`config.mk`:
```
export PLATFORM = ihp-sg13g2
export DESIGN_NAME = exec_writeback
export DESIGN_NICKNAME = d
export VERILOG_FILES = /design/src/rtl/exec_writeback.sv
export SDC_FILE = /design/constraint.sdc
export NUM_CORES = 1
export LEC_CHECK = 0
export BUFFER_PORTS_ARGS = -buffer_cell sg13g2_buf_4
export CAP_MARGIN = 5
export CORE_ASPECT_RATIO = 1.4
export CORE_UTILIZATION = 30
export CTS_BUF_LIST = sg13g2_buf_4 sg13g2_buf_8
export DETAILED_ROUTE_END_ITERATION = 8
export PLACE_DENSITY = 0.57
export SYNTH_ARGS = -nofsm -noshare
export SYNTH_HDL_FRONTEND = slang
export SYNTH_SLANG_ARGS = --single-unit
```
`constraint.sdc`:
```
create_clock -name clk -period 4.7 [get_ports clk]
set_input_delay 0 -clock clk [delete_from_list [all_inputs] [get_ports clk]]
set_output_delay 0 -clock clk [all_outputs]
set_load 0.01 [all_outputs]
```
`src/rtl/exec_writeback.sv`:
```
// Execute/writeback unit: 32-bit add or sequential 4-step Vedic 16x16 multiply, one register-file write port.
// Optional build macro EXWB_SAT_ADD_EN: add saturates to all-ones on carry-out instead of wrapping.
module exec_writeback #(
   parameter int W    = 32,
   parameter int NREG = 9
) (
   input  logic         clk,
   input  logic         rst,
   input  logic         issue,
   input  logic [W-1:0] data_a,
   input  logic [W-1:0] data_b,
   input  logic [2:0]   func,
   input  logic [4:0]   store,
   output logic         busy,
   output logic         wr_en,
   output logic [4:0]   wr_addr,
   output logic [W-1:0] wr_data,
   output logic         done,
   output logic         err
);

   typedef enum logic [1:0] {S_IDLE, S_ADD, S_MUL, S_WB} state_t;

   localparam logic [2:0] FUNC_ADD = 3'd1;
   localparam logic [2:0] FUNC_MPY = 3'd2;
   localparam logic [4:0] MAX_ADDR = 5'(NREG);

   state_t         state_q, state_d;
   logic [W-1:0]   a_q, a_d, b_q, b_d;
   logic [4:0]     store_q, store_d;
   logic [W-1:0]   acc_q, acc_d;
   logic [1:0]     idx_q, idx_d;
   logic           busy_q, busy_d;
   logic           wr_en_q, wr_en_d;
   logic           done_q, done_d;
   logic           err_q, err_d;
   logic [4:0]     wr_addr_q, wr_addr_d;
   logic [W-1:0]   wr_data_q, wr_data_d;
   logic           store_ok;

   function automatic logic [W-1:0] add_op(input logic [W-1:0] x, input logic [W-1:0] y);
`ifdef EXWB_SAT_ADD_EN
      logic [W:0] s;
      s = {1'b0, x} + {1'b0, y};
      return s[W] ? '1 : s[W-1:0];
`else
      return x + y;
`endif
   endfunction

   // Partial products in order LL, LH, HL, HH with weights 2^0, 2^8, 2^8, 2^16.
   function automatic logic [W-1:0] vedic_pp(input logic [1:0] idx, input logic [15:0] a,
                                             input logic [15:0] b);
      logic [15:0]  p;
      logic [W-1:0] pw;
      case (idx)
         2'd0:    p = a[7:0]  * b[7:0];
         2'd1:    p = a[7:0]  * b[15:8];
         2'd2:    p = a[15:8] * b[7:0];
         default: p = a[15:8] * b[15:8];
      endcase
      pw = {{(W-16){1'b0}}, p};
      case (idx)
         2'd0:    return pw;
         2'd3:    return pw << 16;
         default: return pw << 8;
      endcase
   endfunction

   assign store_ok = (store_q != 5'd0) && (store_q <= MAX_ADDR);

   always_ff @(posedge clk or posedge rst) begin
      if (rst) state_q <= S_IDLE;
      else     state_q <= state_d;
   end

   always_comb begin
      state_d = state_q;
      case (state_q)
         S_IDLE: if (issue) begin
            if (func == FUNC_ADD)      state_d = S_ADD;
            else if (func == FUNC_MPY) state_d = S_MUL;
         end
         S_ADD:   state_d = S_WB;
         S_MUL:   if (idx_q == 2'd3) state_d = S_WB;
         default: state_d = S_IDLE;
      endcase
   end

   always_comb begin
      busy_d    = (state_d != S_IDLE);
      done_d    = (state_q == S_WB);
      wr_en_d   = (state_q == S_WB) && store_ok;
      err_d     = ((state_q == S_IDLE) && issue && (func > FUNC_MPY)) ||
                  ((state_q == S_WB) && !store_ok);
      wr_addr_d = (state_q == S_WB) ? store_q : wr_addr_q;
      wr_data_d = (state_q == S_WB) ? acc_q : wr_data_q;
   end

   always_comb begin
      a_d     = a_q;
      b_d     = b_q;
      store_d = store_q;
      acc_d   = acc_q;
      idx_d   = idx_q;
      case (state_q)
         S_IDLE: if (issue) begin
            a_d     = data_a;
            b_d     = data_b;
            store_d = store;
            if (func == FUNC_MPY) begin
               acc_d = '0;
               idx_d = 2'd0;
            end
         end
         S_ADD: acc_d = add_op(a_q, b_q);
         S_MUL: begin
            acc_d = acc_q + vedic_pp(idx_q, a_q[15:0], b_q[15:0]);
            idx_d = idx_q + 2'd1;
         end
         default: ;
      endcase
   end

   // Operand latches carry no reset; they are always reloaded before use.
   always_ff @(posedge clk) begin
      a_q     <= a_d;
      b_q     <= b_d;
      store_q <= store_d;
   end

   always_ff @(posedge clk or posedge rst) begin
      if (rst) begin
         acc_q     <= '0;
         idx_q     <= 2'd0;
         busy_q    <= 1'b0;
         wr_en_q   <= 1'b0;
         done_q    <= 1'b0;
         err_q     <= 1'b0;
         wr_addr_q <= 5'd0;
         wr_data_q <= '0;
      end else begin
         acc_q     <= acc_d;
         idx_q     <= idx_d;
         busy_q    <= busy_d;
         wr_en_q   <= wr_en_d;
         done_q    <= done_d;
         err_q     <= err_d;
         wr_addr_q <= wr_addr_d;
         wr_data_q <= wr_data_d;
      end
   end

   assign busy    = busy_q;
   assign wr_en   = wr_en_q;
   assign done    = done_q;
   assign err     = err_q;
   assign wr_addr = wr_addr_q;
   assign wr_data = wr_data_q;

endmodule

```
==> impl_metrics.toml, run 1 <==
[run_status]
status = "finished, violations left"
failed_checks = "max-fanout violations, negative setup slack"

[setup_path]
critPathMaxStageDelay_ns = 0.23
crit_top_cell = "buf_1"
cpLargestDelayFamily = "buffers and inverters"
critical_path.max_fanout = 7
timing.critical_path.to_type = "flip-flop"
cp.buffers_inverters = 39
ff2ff_setup_slack_ns = -1.30
crit_type = "flip-flop to flip-flop"
critical_path_arrival_ns = 6.21
critical_path_required_ns = 4.91
cp-start-kind = "flip-flop"
crit_slowest_cell = "dfrbpq_2"
rr_endpoint = "acc_q[10]$_DFFE_PP0P_"
worst_r2r_path_depth = 55
r2r_start = "b_q[3]$_DFFE_PP_"

[clock_tree]
cts.path.max_buffers = 3
numClockSinks = 146
worst_skew_pair.late_latency_ns = 0.34
clock-root-buffer = "buf_8"
cts.clk_slew.worst_paths_ns = 0.04
cts_inserted_buffers = 49
tritoncts = "built"
h-tree-depth = 5

[placement]
dpl-instance-area_um2 = 41100
dp_slack_ns = -0.501
final_hpwl_from_detailed_placement_um = 72400
last_weighted_congestion_value_of_the_routability_driven_placer = 0.493
io_buffers = 115

[sta]
max_freq_mhz = 167
final_min_period_over_clock_period = 1.28
endpoints_failing_setup = 12
layout_setup_ws_ns = -1.30
fin_setup_tns_ns = -5.30
max_slew_margin = 0.735
tightestPinTransition_ns = 0.664
period_minus_slack_ns = 6.00
rsz0062_at_grt = "yes"
final.setup_skew_ns = 0.0240
timing_max_transition_violations_final = 0
fanout_violations = 1
timing_hold_violations_final = 0

[floorplanning]
start_util = 0.302
die_width_um = 322
design.die.area_um2 = 141000
rows = 106
num_tap_cells = 0
design.portCount = 116
core_area_um2 = 115000
die_h_um = 437

[synth]
yosysUniqueCellTypes = 39
post_synth.cell_area_avg_um2 = 12.1
synthFlopType = "dfrbpq_1"
synthDominantCellAreaShare = 0.206
most_used_standard_cell_by_instance_count_after_synthesis = "nand2_1"
seq_cells_post_synth = 146
yosys_warnings = 1
synth_sequential_area_ratio = 0.206
synth_top_cells_by_count = "425 x nand2_1, 325 x xnor2_1, 308 x o21ai_1"
yosysTopAreaCell = "dfrbpq_1"
cell_area_synth_um2 = 34700
ys_top_cells_by_area = "dfrbpq_1 21%, xnor2_1 14%, nand2_1 8.9%"
post_synth_inst_count = 2870

[routing]
drt-pass1-iter-count = 4
finalWirelength_um = 92600
drc = 0
detailed_route_vias_per_instance = 5.67
drt-wirelength-per-cell_um = 23.4
routed-via-count = 22400
initialDrtViolationCount = 1377
route.antenna.remaining_nets = 0

[final_layout]
drive_above_1_share = 0.102
layout-area-overhead-vs-synth_pct = 30.7
design.final.nets = 4018
diodes = 0
fillerInstances = 7623
layout.cell_area.non_filler_um2 = 45400

[run]
cap_violations = 0

[global_route]
grt_first_pass_wirelength_um = 137000
grt_pass1_vias = 21000
gr-total-overflow = 0
initial_antenna_violation_count = 0
gr-usage-all-layers = 0.0819
grt_max_degree = 17

[worst_hold_path]
hold_depth = 5
hold_end = "acc_q[3]$_DFFE_PP0P_"
worstHoldStart = "func[0]"
worst_hold_path_type = "primary input to flip-flop"
## sequential cells by signal, indices dropped and copies added (netlist names)
register,flops
done,1
b_q,32
busy,1
acc_q,32
wr_en,1
state_q,2
wr_addr,5
a_q,32
idx_q,2
err,1
wr_data,32
store_q,5
## layout make-up
cell class	instances	area [µm²]	area share
timing repair buffer	1245	11200	0.247
sequential	146	7170	0.158
clock buffer	49	1160	0.0255
inverter	103	561	0.0124
tie	69	501	0.0110
multi-input combinational	2329	24700	0.544
clock inverter	14	76.2	0.00168
## cell families (layout without fill, tap and decap cells)
logic type / after synthesis / count (layout) / synth area share
muxes: 110 / 110 / 0.0581
and+or+nand+nor: 1122 / 1122 / 0.269
other: 1 / 69 / 0.000209
buffers and inverters: 394 / 1411 / 0.0918
xor gates and xnor gates: 454 / 454 / 0.190
DFF: 146 / 146 / 0.206
AOI/OAI and AO/OA: 643 / 643 / 0.185
## how the worst max path moves through the flow
stage	cells past startpoint	to	from	slack (ns)
finish	55	acc_q[10]$_DFFE_PP0P_	b_q[3]$_DFFE_PP_	-1.30
global placement	38	acc_q[31]$_DFFE_PP0P_	b_q[3]$_DFFE_PP_	-0.43
global route	55	acc_q[10]$_DFFE_PP0P_	b_q[3]$_DFFE_PP_	-1.44
CTS	38	acc_q[31]$_DFFE_PP0P_	a_q[2]$_DFFE_PP_	-0.40
floorplan	39	acc_q[31]$_DFFE_PP0P_	a_q[3]$_DFFE_PP_	-0.13
detailed placement	38	acc_q[31]$_DFFE_PP0P_	a_q[2]$_DFFE_PP_	-0.50
## worst reg2reg max path, delay by kind of cell, from the launching register on
kind / cells / stage delay, ns
buffers and inverters: 39 / 3.49
AO/OA/AOI/OAI: 9 / 1.21
AND/OR/NAND/NOR: 3 / 0.39
XOR/XNOR: 4 / 0.57
flip-flops: 1 / 0.23
## metal layers
layer | up-vias | wire (µm) | GRT usage
Metal1 | 11700 | - | -
Metal2 | 9998 | 50100 | 0.215
Metal3 | 704 | 36000 | 0.116
Metal4 | 19 | 6410 | 0.00637
Metal5 | - | 52 | 0
## repair_timing
item / CTS / global route
setup buffers: 88 / 130
resized for setup: 29 / 80
pin swaps: 23 / 116
hold endpoints to repair: 74 / 0
hold buffers: 74 / 0
endpoints found under the setup margin: 5 / 14
## through the flow
step           hold slack (ns)   util  cells
6_report                 0.188  0.394   3955
3_3_place_gp             0.195  0.357   3633
3_5_place_dp             0.195  0.357   3633
5_1_grt                  0.154  0.394   3955
2_1_floorplan            0.119      -   2938
4_1_cts                  0.151  0.385   3858
## cell usage in the layout (no fill, tap or decap), types with 14 or more instances in the layout
master	n
a21oi_1	154
nor2_1	189
xnor2_1	325
nor2b_1	44
and3_1	17
or2_1	74
and2_1	96
inv_1	117
buf_4	131
o21ai_1	308
xor2_1	129
a22oi_1	60
buf_2	114
mux2_1	108
buf_1	904
nand3_1	61
tiehi	69
nand2b_1	63
dlygate4sd3_1	74
nor3_1	44
a21oi_2	19
nand2_1	415
nand4_1	34
a21o_1	56
a221oi_1	43
buf_8	71
nand2_2	14
dfrbpq_1	134
Power of run 1 is not shown: default switching activity piles up to over one toggle a cycle in this logic, so the estimate is an artifact.
==> run 2, diff against run 1 <==
==> constraint.sdc (replaced) <==
create_clock -name clk -period 4.7 [get_ports clk]
set_input_delay 0.705 -clock clk [delete_from_list [all_inputs] [get_ports clk]]
set_output_delay 0.705 -clock clk [all_outputs]
set_load 0.01 [all_outputs]
==> run 2 against run 1 <==
Compared with the run above: the flow still finishes with violations (max-fanout violations, negative setup slack); first-iteration DRC count is 1.7% higher; wire length is 0.20% lower; die area unchanged; register-to-register slack improved by 0.16 ns; global-route usage shrank 0.053 points; hold slack gained 0.098 ns; critical path type unchanged; critical endpoint unchanged; highest routed layer unchanged.
==> impl_metrics.toml, run 2 (same netlist as run 1, synthesis figures left out) <==
[clock_tree]
clock-root-buffer = "buf_8"
numClockSinks = 146
h-tree-depth = 5
tritoncts = "built"
worst_skew_pair.late_latency_ns = 0.34
cts.path.max_buffers = 3
cts_inserted_buffers = 49
cts.clk_slew.worst_paths_ns = 0.04

[final_layout]
drive_above_1_share = 0.103
design.final.nets = 3960
diodes = 0
final_common_cell = "buf_1"
mostFrequentLayoutCells = "914 x buf_1, 415 x nand2_1, 325 x xnor2_1"
layout-area-overhead-vs-synth_pct = 27.5
layout.cell_area.non_filler_um2 = 44200

[routing]
drt-wirelength-per-cell_um = 23.7
drt-pass1-iter-count = 5
drc = 0
detailed_route_vias_per_instance = 5.73
detailroute.wirelength.metal4_um = 7510
initialDrtViolationCount = 1400
routed-via-count = 22300
routed-wl-metal3_um = 35900
finalWirelength_um = 92400
wl_metal2_um = 48800
topRoutingLayerUsed = "Metal5"
route.antenna.remaining_nets = 0

[sta]
tightestPinTransition_ns = 0.666
period_minus_slack_ns = 5.85
final.setup_skew_ns = 0.0282
endpoints_failing_setup = 13
layout_setup_ws_ns = -1.15
timing_hold_violations_final = 0
fanout_violations = 1
fin_setup_tns_ns = -7.72
final_min_period_over_clock_period = 1.24
max_freq_mhz = 171
timing_max_transition_violations_final = 0
rsz0062_at_grt = "yes"
max_slew_margin = 0.734

[floorplanning]
rows = 106
die_width_um = 322
die_h_um = 437
num_tap_cells = 0
start_util = 0.302
design.portCount = 116
design.die.area_um2 = 141000
core_area_um2 = 115000

[global_route]
gr-usage-all-layers = 0.0813
grt_first_pass_wirelength_um = 136000
grt_pass1_vias = 20700
gr-total-overflow = 0
grt_max_degree = 17
initial_antenna_violation_count = 0

[placement]
final_hpwl_from_detailed_placement_um = 72400
dpl-instance-area_um2 = 41100
last_weighted_congestion_value_of_the_routability_driven_placer = 0.493
io_buffers = 115

[setup_path]
critPathMaxStageDelay_ns = 0.24
timing.critical_path.to_type = "flip-flop"
crit_top_cell = "buf_1"
crit_type = "flip-flop to flip-flop"
critical_path_arrival_ns = 6.05
critical_path.max_fanout = 8
cp-start-kind = "flip-flop"
critical_path_required_ns = 4.91
crit_slowest_cell = "dfrbpq_2"

[run_status]
status = "finished, violations left"
failed_checks = "max-fanout violations, negative setup slack"

[run]
cap_violations = 0

[worst_hold_path]
worst_hold_path_type = "flip-flop to flip-flop"
-- run 2: cell types whose count changed in the layout (fill, tap and decap cells not counted), moves of 3 or more --
cell	change
dlygate4sd3_1	-74
buf_1	+10
buf_2	+7
a21oi_1	+3
a21oi_2	-3
nor3_1	+3
nor3_2	-3
-- run 2: area by class of cell --
type	count	area [µm²]
clock buffer	49	1160
clock inverter	14	76.2
fill	7727	70800
inverter	103	561
multi-input combinational	2329	24600
sequential	146	7170
tie	69	501
timing repair buffer	1187	10100
-- run 2: worst paths after layout --
check,from,to,slack (ns),cells past startpoint
setup / recovery,b_q[3]$_DFFE_PP_,acc_q[10]$_DFFE_PP0P_,-1.15,54
hold / removal,wr_data[28]$_DFFE_PP0P_,wr_data[28]$_DFFE_PP0P_,0.29,2
setup reg to reg,b_q[3]$_DFFE_PP_,acc_q[10]$_DFFE_PP0P_,-1.15,54
hold reg to reg,wr_data[28]$_DFFE_PP0P_,wr_data[28]$_DFFE_PP0P_,0.29,2
max in group asynchronous,rst,wr_data[23]$_DFFE_PP0P_,3.07,6
min in group asynchronous,rst,err$_DFF_PP0_,0.67,2
-- run 2: per-stage QoR --
stage | setup slack [ns] | std cells | util | hold WS (ns)
5_1_grt | -1.33 | 3897 | 0.385 | 0.304
4_1_cts | -0.405 | 3784 | 0.375 | 0.290
3_5_place_dp | -0.501 | 3633 | 0.357 | 0.283
6_report | -1.15 | 3897 | 0.385 | 0.286
3_3_place_gp | -0.429 | 3633 | 0.357 | 0.277
2_1_floorplan | -0.133 | 2938 | - | 0.273
-- run 2: what timing repair did --
item,in CTS,in global routing
hold buffers,0,0
gates resized for setup,29,77
pin swaps,23,114
setup buffers,88,132
setup endpoints to repair,5,14
-- run 2: layer usage --
layer   up-vias  global-route usage
Metal5        -                   0
Metal4       26             0.00637
Metal2     9907               0.212
Metal3      814               0.116
Metal1    11600                   -
-- run 2: critical path: cells and delay by family (launching register included) --
| kind | cells | cell delay [ns] |
|---|---|---|
| buf+inv | 38 | 3.30 |
| compound gates | 9 | 1.23 |
| xor+xnor | 4 | 0.57 |
| simple gates | 3 | 0.38 |
| flops | 1 | 0.24 |
Power of run 2 is left out for the same reason.
